--- config.mk ---
export PLATFORM = asap7
export DESIGN_NAME = serial_add_ctrl
export DESIGN_NICKNAME = d
export VERILOG_FILES = /design/src/rtl/serial_add_pkg.sv /design/src/rtl/full_adder_cell.sv /design/src/rtl/serial_add_ctrl.sv
export SDC_FILE = /design/constraint.sdc
export NUM_CORES = 1
export LEC_CHECK = 0
export BUFFER_PORTS_ARGS = -buffer_cell BUFx2_ASAP7_75t_R
export CORE_ASPECT_RATIO = 1.4
export CORE_MARGIN = 1
export CORE_UTILIZATION = 40
export CORNER = TC
export DETAILED_ROUTE_END_ITERATION = 7
export GPL_TIMING_DRIVEN = 0
export PLACE_DENSITY = 0.71
export SETUP_SLACK_MARGIN = 10.0
export SKIP_CTS_REPAIR_TIMING = 1
export SYNTH_ARGS = -nofsm -noshare
export SYNTH_HDL_FRONTEND = slang
export SYNTH_SLANG_ARGS = --single-unit
--- constraint.sdc ---
# times in ps, capacitances in fF
create_clock -name clk -period 230 [get_ports clk]
set_input_delay 69 -clock clk [delete_from_list [all_inputs] [get_ports clk]]
set_output_delay 69 -clock clk [all_outputs]
set_load 2 [all_outputs]
--- src/rtl/serial_add_pkg.sv ---
// Shared types and constants for the bit-serial adder controller.
package serial_add_pkg;

  localparam int unsigned DEF_WIDTH = 8;

  typedef enum logic [1:0] {
    IDLE = 2'd0,
    CALC = 2'd1,
    DONE = 2'd2
  } state_e;

endpackage : serial_add_pkg

--- src/rtl/full_adder_cell.sv ---
// One-bit full adder used once per cycle by the serial adder.
module full_adder_cell (
  input  logic x,
  input  logic y,
  input  logic ci,
  output logic s,
  output logic co
);

  assign s  = x ^ y ^ ci;
  assign co = (x & y) | (ci & (x ^ y));

endmodule : full_adder_cell

--- src/rtl/serial_add_ctrl.sv ---
// Bit-serial a+b+cin, LSB first, one full-adder step per cycle.
// Result and carry-out only update when the last bit has been processed.
module serial_add_ctrl
  import serial_add_pkg::*;
#(
  parameter int unsigned WIDTH = DEF_WIDTH
) (
  input  logic             clk,
  input  logic             rst,
  input  logic             start,
  input  logic [WIDTH-1:0] a,
  input  logic [WIDTH-1:0] b,
  input  logic             cin,
  output logic             busy,
  output logic             done,
  output logic [WIDTH-1:0] sum,
  output logic             cout
);

  localparam int unsigned CW = $clog2(WIDTH);

  state_e           state_q, state_d;
  logic [WIDTH-1:0] a_q, a_d;
  logic [WIDTH-1:0] b_q, b_d;
  logic [WIDTH-1:0] res_q, res_d;
  logic             carry_q, carry_d;
  logic [CW-1:0]    cnt_q, cnt_d;
  logic [WIDTH-1:0] sum_q, sum_d;
  logic             cout_q, cout_d;
  logic             busy_q, busy_d;
  logic             done_q, done_d;

  logic             fa_s;
  logic             fa_co;

  full_adder_cell u_fa (
    .x  (a_q[0]),
    .y  (b_q[0]),
    .ci (carry_q),
    .s  (fa_s),
    .co (fa_co)
  );

  // State register; reset aborts any in-flight addition.
  always_ff @(posedge clk) begin
    if (!rst) begin
      state_q <= IDLE;
      a_q     <= '0;
      b_q     <= '0;
      res_q   <= '0;
      carry_q <= 1'b0;
      cnt_q   <= '0;
      sum_q   <= '0;
      cout_q  <= 1'b0;
      busy_q  <= 1'b0;
      done_q  <= 1'b0;
    end else begin
      state_q <= state_d;
      a_q     <= a_d;
      b_q     <= b_d;
      res_q   <= res_d;
      carry_q <= carry_d;
      cnt_q   <= cnt_d;
      sum_q   <= sum_d;
      cout_q  <= cout_d;
      busy_q  <= busy_d;
      done_q  <= done_d;
    end
  end

  // Next-state and datapath; DONE accepts a new start just like IDLE.
  always_comb begin
    state_d = state_q;
    a_d     = a_q;
    b_d     = b_q;
    res_d   = res_q;
    carry_d = carry_q;
    cnt_d   = cnt_q;
    sum_d   = sum_q;
    cout_d  = cout_q;

    case (state_q)
      IDLE, DONE: begin
        state_d = IDLE;
        if (start) begin
          a_d     = a;
          b_d     = b;
          carry_d = cin;
          cnt_d   = '0;
          state_d = CALC;
        end
      end
      CALC: begin
        res_d   = {fa_s, res_q[WIDTH-1:1]};
        carry_d = fa_co;
        a_d     = a_q >> 1;
        b_d     = b_q >> 1;
        cnt_d   = cnt_q + CW'(1);
        if (cnt_q == CW'(WIDTH - 1)) begin
          sum_d   = {fa_s, res_q[WIDTH-1:1]};
          cout_d  = fa_co;
          cnt_d   = '0;
          state_d = DONE;
        end
      end
      default: state_d = IDLE;
    endcase

    busy_d = (state_d == CALC);
    done_d = (state_d == DONE);
  end

  assign busy = busy_q;
  assign done = done_q;
  assign sum  = sum_q;
  assign cout = cout_q;

endmodule : serial_add_ctrl

-- After elaboration in Yosys (flattened, before gate mapping)
Index checks and enable logic that the tools add are counted.
- bits in registers: 41
- bits of input ports: 20
- $add $sub $neg: 1
- equality and inequality tests: 6
- multiplexer cells: 12
- bitwise logic cells: 5
- reduce and logical (&&, ||, !) cells: 5
- operators by type and width (kind ; number):
    $pmux W8 S2 ; 2
    $mux W8 ; 2
    $mux W3 ; 2
    $pmux W3 S2 ; 1
    $eq A2 B1 Y1 const B ; 2
    $eq A2 B2 Y1 const B ; 2
    $pmux W2 S2 ; 1
    $reduce_and A2 Y1 ; 2
    $add A3 B1 Y3 const B ; 1
    $eq A3 B3 Y1 const B ; 1
    $and A1 B1 Y1 ; 2
    $logic_not A2 Y1 ; 1
    $mux W1 ; 2
    $mux W2 ; 1
    $ne A2 B2 Y1 const B ; 1
    $pmux W1 S2 ; 1
    $reduce_bool A2 Y1 ; 1
    $reduce_or A2 Y1 ; 1
    $xor A1 B1 Y1 ; 2
    $or A1 B1 Y1 ; 1

-- Logic depth before layout (Yosys ltp)
Gate-level depths: netlist of the first run.
- depth in word-level cells: 4
- mapped depth: 5
- depth with buffers taken out: 5

-- Cells and area by module
A second synthesis of the first run with hierarchy kept.
- cells, all modules: 201
- area, all modules: 25.719 µm²
- by module, submodules not included (module ; instances ; cells an instance ; area an instance (µm²) ; seq. area each (µm²)):
    serial_add_ctrl ; 1 ; 198 ; 25.369 ; 11.081
    full_adder_cell ; 1 ; 3 ; 0.350 ; 0.000

-- Worst setup path after synthesis of the first run
OpenSTA, ideal clock, no wires.
- kind: reg-to-reg
- from: register, netlist name busy
- to: register res_q[1]
- setup time: 20.2 ps
- data arrival time: 192.2 ps
- required time: 209.8 ps
- setup slack: 17.7 ps
- stages on the path, launching flop included: 6
- period minus slack after synthesis: 212.3 ps
- cell sequence: DFFHQNx1 > INVx2 > BUFx3 > BUFx3 > NAND2x1 > OA211x2
- RTL lines (what ; RTL line ; RTL):
    end signal: assignment ; serial_add_ctrl.sv:61 ; res_q <= res_d;
    end: declaration ; serial_add_ctrl.sv:25 ; logic [WIDTH-1:0] res_q, res_d;

-- Final worst setup path of the first run
- from: register done_q, in the netlist done
- to: output done
- RTL lines (what ; RTL line ; RTL):
    start: declaration ; serial_add_ctrl.sv:31 ; logic done_q, done_d;
    start signal: assignment ; serial_add_ctrl.sv:67 ; done_q <= done_d;
    end: declaration ; serial_add_ctrl.sv:15 ; output logic done,
No word-level cell between the ends.

==> reports/metrics.csv, run 1 <==
metric;value;unit
crit path kind;reg -> out;
Max Transition Viols Final;0;
max-cap violation count;0;
largest net degree at the start of global routing;13;
post-synthesis average cell area;0.1281;sq um
number of H-tree levels;2;
arrival time of the worst setup path;176;ps
total wire length after detailed routing;530;um
Worst Max-Slew Pin Slew;48.33;ps
max_slew headroom;84.90;%
final weighted congestion of routability-driven global placement;0.5131;
clock tree buffer depth;2;
required time worst endpoint;161;ps
total design power;0.4376;mW
final clock skew;5.231;ps
switching share of power;23.57;%
LEAKAGE;31.15;nW
internal power component;0.3344;mW
clock latency reported for the late side of the worst-skew pair;54;ps
Initial Utilization;41.77;%
Tightest Hold Check Type;in -> reg;
number of top-level design ports;31;
total power per unit cell area;13620;mW/mm^2
die width;8.798;um
Logic pwr share;15.4;%
die height;11.52;um
Detailed Place HPWL;366.5;um
average detailed-routed wire length per instance;1.688;um
final hold viol count;0;
synthesized net count;223;
Critical Path Start Type;flop;
maximum fanout count along the critical path;6;
first-pass GRT wire length;864;um
final worst slack;-14.63;ps
worst setup slack before clock tree synthesis;0.4336;ps
P&R area growth vs syn;24.11;%
most common cell after layout, fill and taps aside;BUFx2_ASAP7_75t_R;
violations in the final reports;setup timing;
part of the power in registers;48.3;%
IO Port Bufs;29;
DRC marker count from the first detailed-route iteration;61;
area of the core region;61.97;sq um
share of synthesized area occupied by flip-flops and latches;42.82;%
RSZ-0062 raised after global routing;true;
Site Rows;34;
total CTS buffers;5;
count of filler cells inserted in the layout;342;
Total Die Area;101.3;sq um
detailed-routing iteration count for the pre-antenna-repair pass;2;
Min Clock Period, post-route;244.6;ps
final-stage net count;266;
Synthesis Warnings;1;
GR Util All Layers;6.564;%
Sequential cell area;11.10;sq um
antenna diode instance count;0;
Final Cycle Share;106.4;%
critical path endpoint category;output port;
Switch Pwr;0.1031;mW
status;complete, but fails checks;
most used cells in the layout excluding fill and tap cells;39 x BUFx2_ASAP7_75t_R, 38 x INVx1_ASAP7_75t_R, 37 x DFFHQNx1_ASAP7_75t_R, 35 x OA211x2_ASAP7_75t_R, 19 x OA21x2_ASAP7_75t_R;
CTS tree;built;
#FFs+latches synth;38;
total via count after detailed routing;2071;
cell count of the worst reg-to-reg path;5;
worst voltage drop across the vdd grid;0.004009;V
relative contribution of the clock network to total power;36.3;%
number of global-route vias before repair;1923;
count of antenna-violating nets left after detailed routing;0;
cell count after synthesis;202;
flop-to-flop setup slack;14;ps
via-per-instance ratio;6.596;
Clk Tree Root Cell;BUFx2_ASAP7_75t_R;
cell depth of the worst min-delay path;2;
number of failing setup endpoints in the final timing report;2;
clock-pin slew of the registers on the worst-case setup and hold paths;35;ps
mapped cell area;25.88;sq um
total number of clock tree sinks;38;
overall overflow remaining after global route;0;
Multi-input gate area;11.36;sq um
share of layout cells above drive strength 1;52.03;%
DRC;0;
number of library cell types mapped by synthesis;22;
maximum clock frequency;4088;MHz
==> registers in the layout (all words and copies together) (netlist names) <==
register and cells:
res_q 7, busy 1, sum 8, carry_q 1
done 1, cnt_q 3, a_q 8, b_q 8
cout 1
==> cells in the mapped netlist <==
master,n,area (sq um)
AND2x2_ASAP7_75t_R,2,0.1750
AND3x1_ASAP7_75t_R,4,0.3499
AND4x1_ASAP7_75t_R,3,0.3062
AND4x2_ASAP7_75t_R,1,0.1166
AO21x1_ASAP7_75t_R,7,0.6124
AO31x2_ASAP7_75t_R,1,0.2333
AO32x1_ASAP7_75t_R,15,1.750
BUFx2_ASAP7_75t_R,15,1.094
BUFx3_ASAP7_75t_R,5,0.4374
BUFx6f_ASAP7_75t_R,1,0.1458
DFFHQNx1_ASAP7_75t_R,38,11.08
FAx1_ASAP7_75t_R,1,0.2041
INVx1_ASAP7_75t_R,39,1.706
INVx2_ASAP7_75t_R,1,0.05832
NAND2x1_ASAP7_75t_R,2,0.1750
NOR2x1_ASAP7_75t_R,1,0.08748
OA211x2_ASAP7_75t_R,35,4.082
OA21x2_ASAP7_75t_R,19,1.939
OA31x2_ASAP7_75t_R,1,0.2187
OR3x1_ASAP7_75t_R,2,0.1750
OR4x1_ASAP7_75t_R,8,0.8165
OR4x2_ASAP7_75t_R,1,0.1166
==> logic make-up after synthesis <==
kind of cell / synth area share [%]
compound gates: 34.14
fa+ha+maj: 0.7887
buf+inv: 13.30
flops: 42.82
simple gates: 8.958
==> layer usage <==
metal	part of all wire, %	vias up	wire [um]	track usage (%)
M3	51	128	272	13.88
M4	8.7	20	46	2.652
M7	0	-	0	0
M5	3.4	0	18	2.109
M2	36	1118	193	13.23
M1	-	805	-	-
M6	0	0	0	0
==> worst paths after layout <==
path / to / from
worst max-delay path: done / done
worst min-delay path: cnt_q[2] / rst
worst max register to register: a_q[3] / done
worst min register to register: sum[1] / sum[1]
==> critical path, stage by stage, from the launching register on <==
cell	delay [ps]
DFFHQNx1_ASAP7_75t_R	66
INVx2_ASAP7_75t_R	18
BUFx6f_ASAP7_75t_R	22
BUFx6f_ASAP7_75t_R	17
==> cell type report <==
cell class,instances,area share (%)
inverters,40,5.538
repair buffers,36,9.124
flip-flops and latches,38,34.54
multi-input cells,103,35.36
plain buffers,21,5.765
clock buffers,8,3.495
well taps,68,6.173
==> metrics by stage <==
| stage | instances | util [%] | hold slack (ps) | setup TNS [ps] | cell area, sq um |
|---|---|---|---|---|---|
| floorplan | 202 | - | 76.49 | 0 | 25.88 |
| global placement | 299 | 48.38 | 75.39 | -0.09498 | 29.98 |
| detailed placement | 299 | 48.38 | 75.46 | 0 | 29.98 |
| CTS | 307 | 50.19 | 39.70 | -103.7 | 31.10 |
| global route | 314 | 51.84 | 39.26 | -41.07 | 32.12 |
| finish | 314 | 51.84 | 41.24 | -28.97 | 32.12 |
==> power groups by stage <==
stage	Clock, mW	Sequential [mW]	Combinational [mW]
floorplan	0	0.220	0.0509
CTS	0.160	0.212	0.0631
finish	0.159	0.211	0.0674
global route	0.165	0.212	0.0707
global placement	0	0.221	0.0624
detailed placement	0	0.221	0.0629
Note: power is estimated with default switching activity, not from simulation.
==> run 2: changes to the inputs <==
--- a/config.mk
+++ b/config.mk
@@ -8,11 +8,12 @@
 export BUFFER_PORTS_ARGS = -buffer_cell BUFx2_ASAP7_75t_R
 export CORE_ASPECT_RATIO = 1.4
 export CORE_MARGIN = 1
-export CORE_UTILIZATION = 40
+export CORE_UTILIZATION = 50
 export CORNER = TC
 export DETAILED_ROUTE_END_ITERATION = 7
 export GPL_TIMING_DRIVEN = 0
-export PLACE_DENSITY = 0.71
+export MAX_ROUTING_LAYER = M5
+export PLACE_DENSITY = 0.83
 export SETUP_SLACK_MARGIN = 10.0
 export SKIP_CTS_REPAIR_TIMING = 1
 export SYNTH_ARGS = -nofsm -noshare
==> run 2 against run 1 <==
Net effect:
- the run still ends with setup timing unresolved
- count of clock-buffer cells in the layout did not move
- combinational power rose by 1%
- via count fell by 1.4%
- worst setup slack got worse by 2.6 ps
- worst hold slack improved by 0.23 ps
- critical path type unchanged
- clock power fell by 31%
- highest routed layer unchanged
- flip-flop and latch count did not move
- largest power group unchanged
- register-to-register slack barely moved
- core utilization rose by 11 points
- global-route usage rose by 3.3 points
==> reports/metrics.csv, run 2 (synthesis results as in run 1) <==
metric;value;unit;change
final hold viol count;0;;unchanged
Layout Cells excl Fill;310;;-1.3%
DRC;0;;unchanged
die height;10.51;um;-8.7%
status;complete, but fails checks;;
first-pass GRT wire length;855;um;-1.0%
P&R area growth vs syn;22.70;%;
arrival time of the worst setup path;178;ps;+3 ps
cell count after placement;293;;-2.0%
critical register-to-register path startpoint;busy;;
worst setup slack before clock tree synthesis;-1.237;ps;-1.671 ps
Util after Layout;62.73;%;+11 points
Final Cycle Share;107.5;%;+1.1 points
most common cell after layout, fill and taps aside;BUFx2_ASAP7_75t_R;;
cell count of the worst reg-to-reg path;5;;unchanged
DRC marker count from the first detailed-route iteration;66;;+8.2%
clock latency reported for the late side of the worst-skew pair;53;ps;about the same
part of the power in registers;54.5;%;+6.2 points
Switch Pwr;0.09888;mW;-4.1%
total number of clock tree sinks;38;;unchanged
Worst Max-Slew Pin Slew;48.38;ps;+0.05148 ps
final weighted congestion of routability-driven global placement;0.5407;;+5.4%
Final Cell Area;31.76;sq um;-1.1%
Max Transition Viols Final;0;;unchanged
Total Die Area;84.94;sq um;-16%
final-stage net count;268;;+0.75%
area of the core region;50.62;sq um;-18%
number of global-route vias before repair;1960;;+1.9%
clock tree buffer depth;2;;unchanged
via-per-instance ratio;6.590;;about the same
most used cells in the layout excluding fill and tap cells;42 x BUFx2_ASAP7_75t_R, 38 x INVx1_ASAP7_75t_R, 37 x DFFHQNx1_ASAP7_75t_R, 35 x OA211x2_ASAP7_75t_R, 19 x OA21x2_ASAP7_75t_R;;
Tightest Hold Check Type;in -> reg;;
switching share of power;25.44;%;+1.9 points
total power per unit cell area;12240;mW/mm^2;-10%
total wire length after detailed routing;511;um;-3.6%
clock-pin slew of the registers on the worst-case setup and hold paths;35;ps;about the same
overall overflow remaining after global route;0;;unchanged
max-cap violation count;0;;unchanged
required time worst endpoint;161;ps;about the same
Critical Path Start Type;flop;;
relative contribution of the clock network to total power;28.0;%;-8.3 points
worst voltage drop across the vdd grid;0.002862;V;-29%
path length in cells of the critical path;3;;unchanged
kind of cell adding the most delay to the critical path;flip-flops;;
Clk Tree Root Cell;BUFx2_ASAP7_75t_R;;
Logic pwr share;17.5;%;+2.1 points
total via count after detailed routing;2043;;-1.4%
Min Clock Period, post-route;247.2;ps;+2.574 ps
LEAKAGE;30.66;nW;-1.6%
Initial Utilization;51.12;%;+9.4 points
slowest cell on the critical path;DFFHQNx2_ASAP7_75t_R;;
maximum fanout count along the critical path;5;;-1
crit path from;busy;;
cell depth of the worst min-delay path;2;;unchanged
WP buf/inv;3;;unchanged
post-placement cell area;29.80;sq um;-0.58%
IO Port Bufs;29;;unchanged
RSZ-0062 raised after global routing;true;;
critical path endpoint category;output port;;
Worst path most repeated cell;BUFx6f_ASAP7_75t_R;;
CTS tree;built;;
detailed-routing iteration count for the pre-antenna-repair pass;3;;+1
total CTS buffers;5;;unchanged
GR Util All Layers;9.892;%;+3.3 points
Detailed Place HPWL;359.4;um;-1.9%
final worst slack;-17.20;ps;-2.574 ps
count of antenna-violating nets left after detailed routing;0;;unchanged
largest net degree at the start of global routing;12;;-1
sequence of cells on the critical path;INVx2, BUFx6f, BUFx6f;;
die width;8.080;um;-8.2%
average detailed-routed wire length per instance;1.648;um;-2.3%
violations in the final reports;setup timing;;
number of failing setup endpoints in the final timing report;2;;unchanged
internal power component;0.2898;mW;-13%
share of layout cells above drive strength 1;52.82;%;+0.79 points
total design power;0.3887;mW;-11%
crit path kind;reg -> out;;
max_slew headroom;84.88;%;about the same
largest stage delay on the critical path;71;ps;+5 ps
antenna diode instance count;0;;unchanged
Site Rows;31;;-8.8%
final clock skew;4.434;ps;-0.7970 ps
maximum clock frequency;4045;MHz;-1.0%
number of top-level design ports;31;;unchanged
startpoint of the most critical hold path;rst;;
number of H-tree levels;2;;unchanged
## run 2: cell types whose count changed in the layout (fill, tap and decap cells not counted)
cell and delta:
BUFx2_ASAP7_75t_R +3, BUFx4f_ASAP7_75t_R +3, BUFx3_ASAP7_75t_R -2, BUFx10_ASAP7_75t_R -1, BUFx24_ASAP7_75t_R -1, NAND2x1_ASAP7_75t_R -1, NAND2x2_ASAP7_75t_R +1
## run 2: final timing paths
kind	to	slack [ps]
min reg2reg	sum[1]	75
min	cnt_q[2]	41
max	busy	-17
max reg2reg	cnt_q[1]	15
## run 2: per-layer routing
metal  track usage, %  wire length (um)
M7                  -                 0
M6                  -                 0
M5              2.336                17
M4              2.029                37
M3              16.96               268
M2              15.23               186
## run 2: metrics by stage
step / hold slack [ps] / TNS [ps]
6_report: 41.47 / -33.19
5_1_grt: 40.80 / -46.06
4_1_cts: 40.17 / -109.5
3_5_place_dp: 75.89 / -6.497
3_3_place_gp: 75.67 / -2.007
2_1_floorplan: 76.49 / 0
## run 2: area by class of cell
type,instances,area [sq um]
fill,275,18.87
multi-input combinational,103,11.42
sequential,38,11.10
timing repair buffer,38,3.047
buffer,21,1.895
tap,62,1.808
inverter,40,1.779
clock buffer,8,0.7144
## run 2: power by group through the flow
stage          Clock [mW]  Sequential, mW  Combinational [mW]
5_1_grt             0.115           0.212              0.0714
6_report            0.109           0.212              0.0681
4_1_cts             0.110           0.212              0.0629
3_3_place_gp            0           0.221              0.0622
3_5_place_dp            0           0.221              0.0627
2_1_floorplan           0           0.220              0.0509
## run 2: worst reg2reg max path, delay by kind of cell, from the launching register on
family,cells,stage delay (ps)
DFF,1,71
and+or+nand+nor,1,15
AOI/OAI and AO/OA,2,58
buffers and inverters,2,59
==> run 3: changes to the inputs <==
--- a/config.mk
+++ b/config.mk
@@ -5,7 +5,8 @@
 export SDC_FILE = /design/constraint.sdc
 export NUM_CORES = 1
 export LEC_CHECK = 0
-export BUFFER_PORTS_ARGS = -buffer_cell BUFx2_ASAP7_75t_R
+export ABC_AREA = 1
+export BUFFER_PORTS_ARGS = -buffer_cell BUFx3_ASAP7_75t_R
 export CORE_ASPECT_RATIO = 1.4
 export CORE_MARGIN = 1
 export CORE_UTILIZATION = 50
==> run 3 against run 2 <==
Net effect:
- the run still ends with setup timing unresolved
- register-to-register slack improved by 2 ps
- first-iteration DRC count decreased by 80%
- sequential share of layout area decreased by 2.9 points
- global-route usage decreased by 1.5 points
- total power increased by 18%
- worst setup slack improved by 9.5 ps
- clock power increased by 46%
- final cell count increased by 3.9%
- core utilization increased by 1.7 points
- critical path depth decreased by 1
- critical endpoint unchanged
- via count decreased by 13%
- largest cell class unchanged
==> reports/metrics.csv, run 3 <==
metric;value;unit;change
startpoint of the most critical hold path;rst;;
most common cell after layout, fill and taps aside;BUFx3_ASAP7_75t_R;;
simple-gate portion of the synthesized area;16.96;%;+8.0 points
sequence of cells on the critical path;INVx1, BUFx3;;
number of global-route vias before repair;1721;;-12%
synthesized net count;226;;+1.3%
cell count after synthesis;205;;+1.5%
internal power component;0.3346;mW;+15%
arrival time of the worst setup path;169;ps;-9 ps
crit path kind;reg -> out;;
max_slew headroom;77.11;%;-7.8 points
antenna diode instance count;0;;unchanged
total design power;0.4589;mW;+18%
LEAKAGE;30.52;nW;-0.46%
cell count after placement;299;;+2.0%
Total Die Area;88.67;sq um;+4.4%
P&R area growth vs syn;26.46;%;
detailed-routing iteration count for the pre-antenna-repair pass;2;;-1
Critical Path Start Type;flop;;
Sequential cell area;11.08;sq um;-0.13%
part of the power in registers;46.4;%;-8.1 points
violations in the final reports;setup timing;;
total wire length after detailed routing;444;um;-13%
share of synthesized area occupied by flip-flops and latches;40.53;%;-2.3 points
CTS tree;built;;
DRC;0;;unchanged
Initial Utilization;50.95;%;-0.17 points
mapped cell area;27.34;sq um;+5.6%
switching share of power;27.08;%;+1.6 points
crit path from;busy;;
Layout Cells excl Fill;322;;+3.9%
RSZ-0062 raised after global routing;true;;
largest stage delay on the critical path;68;ps;-3 ps
cell depth of the worst min-delay path;2;;unchanged
Logic pwr share;18.9;%;+1.4 points
#FFs+latches synth;38;;unchanged
final worst slack;-7.722;ps;+9.480 ps
final weighted congestion of routability-driven global placement;0.5328;;-1.5%
slowest cell on the critical path;DFFHQNx1_ASAP7_75t_R;;
most used cells in the layout excluding fill and tap cells;43 x BUFx3_ASAP7_75t_R, 38 x DFFHQNx1_ASAP7_75t_R, 37 x AOI21x1_ASAP7_75t_R, 30 x INVx1_ASAP7_75t_R, 23 x NAND2x1_ASAP7_75t_R;;
count leader, synth;INVx1_ASAP7_75t_R;;
GR Util All Layers;8.429;%;-1.5 points
Clk Tree Root Cell;BUFx2_ASAP7_75t_R;;
Worst Max-Slew Pin Slew;73.25;ps;+24.87 ps
Site Rows;32;;+3.2%
share of layout cells above drive strength 1;32.17;%;-21 points
xor and xnor fraction of the mapped netlist area;0;%;unchanged
M3 routed wirelength;244;um;-9.0%
setup TNS after final layout;-7.722;ps;+25.46 ps
cell taking the most area after synthesis;DFFHQNx1_ASAP7_75t_R;;
cell count of the worst reg-to-reg path;6;;+1
number of library cell types mapped by synthesis;21;;-4.5%
Synth top cells by count;39 x INVx1_ASAP7_75t_R, 38 x DFFHQNx1_ASAP7_75t_R, 37 x AOI21x1_ASAP7_75t_R;;
Final Cycle Share;103.4;%;-4.1 points
Max Transition Viols Final;0;;unchanged
count of filler cells inserted in the layout;292;;+6.2%
IO Port Bufs;30;;+3.4%
DRC marker count from the first detailed-route iteration;13;;-80%
largest net degree at the start of global routing;13;;+1
clock latency reported for the late side of the worst-skew pair;54;ps;+2 ps
leading cell types by total area after synthesis;DFFHQNx1_ASAP7_75t_R 41%, AOI21x1_ASAP7_75t_R 16%, AOI22x1_ASAP7_75t_R 7.5%;;
status;complete, but fails checks;;
Detailed Place HPWL;319.3;um;-11%
required time worst endpoint;161;ps;about the same
number of top-level design ports;31;;unchanged
relative contribution of the clock network to total power;34.7;%;+6.7 points
count of antenna-violating nets left after detailed routing;0;;unchanged
total number of clock tree sinks;38;;unchanged
share of synthesized registers carrying an async set or reset;0;%;unchanged
fraction of synthesized cell area taken by the top area cell type;40.53;%;-2.3 points
destination of the worst hold path;done;;
total via count after detailed routing;1778;;-13%
area of the core region;53.65;sq um;+6.0%
critical register-to-register path startpoint;done;;
post-synthesis average cell area;0.1334;sq um;+4.1%
final-stage net count;278;;+3.7%
total CTS buffers;5;;unchanged
Synthesis Warnings;1;;unchanged
maximum fanout count along the critical path;4;;-1
number of failing setup endpoints in the final timing report;1;;-1
number of H-tree levels;2;;unchanged
Min Clock Period, post-route;237.7;ps;-9.480 ps
die width;8.249;um;+2.1%
worst voltage drop across the vdd grid;0.003303;V;+15%
final hold viol count;0;;unchanged
clock tree buffer depth;2;;unchanged
clock-pin slew of the registers on the worst-case setup and hold paths;38;ps;+3 ps
via-per-instance ratio;5.522;;-16%
average detailed-routed wire length per instance;1.379;um;-16%
first-pass GRT wire length;717;um;-16%
M2 Routed Length;159;um;-15%
critical path endpoint category;output port;;
combinational family with the most area after synthesis;compound AO/OA/AOI/OAI gates;;
maximum clock frequency;4207;MHz;+4.0%
complex-gate fraction of the synthesized area;30.83;%;-3.3 points
final clock skew;5.268;ps;+0.8338 ps
primary flip-flop cell chosen by synthesis mapping;DFFHQNx1_ASAP7_75t_R;;
Multi-input gate area;13.27;sq um;+16%
total power per unit cell area;13270;mW/mm^2;+8.5%
M4 WL;28;um;-24%
end of the worst register-to-register path;sum[5];;
Switch Pwr;0.1243;mW;+26%
Tightest Hold Check Type;in -> reg;;
die height;10.75;um;+2.3%
overall overflow remaining after global route;0;;unchanged
flop-to-flop setup slack;17;ps;+2 ps
max-cap violation count;0;;unchanged
post-synthesis adder-cell area fraction;0.7467;%;-0.042 points
run 3: cell count changes in the layout (fill, tap and decap cells not counted), moves of 15 or more:
cell	previous run	this run
BUFx2_ASAP7_75t_R	42	15
AO32x1_ASAP7_75t_R	15	0
OA211x2_ASAP7_75t_R	35	0
OA21x2_ASAP7_75t_R	19	2
NAND2x1_ASAP7_75t_R	1	23
BUFx3_ASAP7_75t_R	16	43
AOI21x1_ASAP7_75t_R	0	37
run 3: layout make-up:
cell class	count	area share (%)
buffer	13	3.543
clock buffer	8	3.248
inverter	40	5.483
multi-input combinational	114	38.38
sequential	38	32.05
tap	64	5.399
timing repair buffer	45	11.89
run 3: power groups by stage:
stage / Clock (mW) / Combinational, mW / Sequential, mW
floorplan: 0 / 0.0640 / 0.221
global placement: 0 / 0.0784 / 0.222
detailed placement: 0 / 0.0789 / 0.222
CTS: 0.160 / 0.0791 / 0.213
global route: 0.166 / 0.0908 / 0.213
finish: 0.159 / 0.0868 / 0.213
run 3: worst max-delay path: cells and delay by family, from the launching register on:
kind                   cells  cell delay, ps
DFF                        1              68
buffers and inverters      2              46
run 3: worst max path at each step:
stage               to  cells after the start
6_report          busy                      2
5_1_grt           busy                      2
4_1_cts           busy                      2
3_5_place_dp    a_q[2]                      7
3_3_place_gp    a_q[2]                      7
2_1_floorplan  carry_q                      6
run 3: cells by family (layout without fill, tap and decap cells):
logic type,count (synthesis),count (layout)
compound gates,71,71
flops,38,38
fa+ha+maj,1,1
simple gates,42,42
buf+inv,53,106
run 3: metrics by stage:
step           hold slack, ps  util (%)  setup WS [ps]  instance area, sq um
2_1_floorplan           54.02         -          11.73                 27.34
3_3_place_gp            56.07     59.32         -8.672                 31.83
3_5_place_dp            56.56     59.32         -8.476                 31.83
4_1_cts                 22.40     61.41         -15.83                 32.95
5_1_grt                 19.45     64.43         -14.87                 34.57
6_report                22.96     64.43         -7.722                 34.57
run 3: metal layers:
layer  part of all wire, %  track usage, %  up-vias
M1                       -               -      758
M2                      36           11.93      949
M6                       0               -        0
M7                       0               -        -
M3                      55           14.72       56
M4                     6.3           2.358       15
M5                     2.5           2.178        0
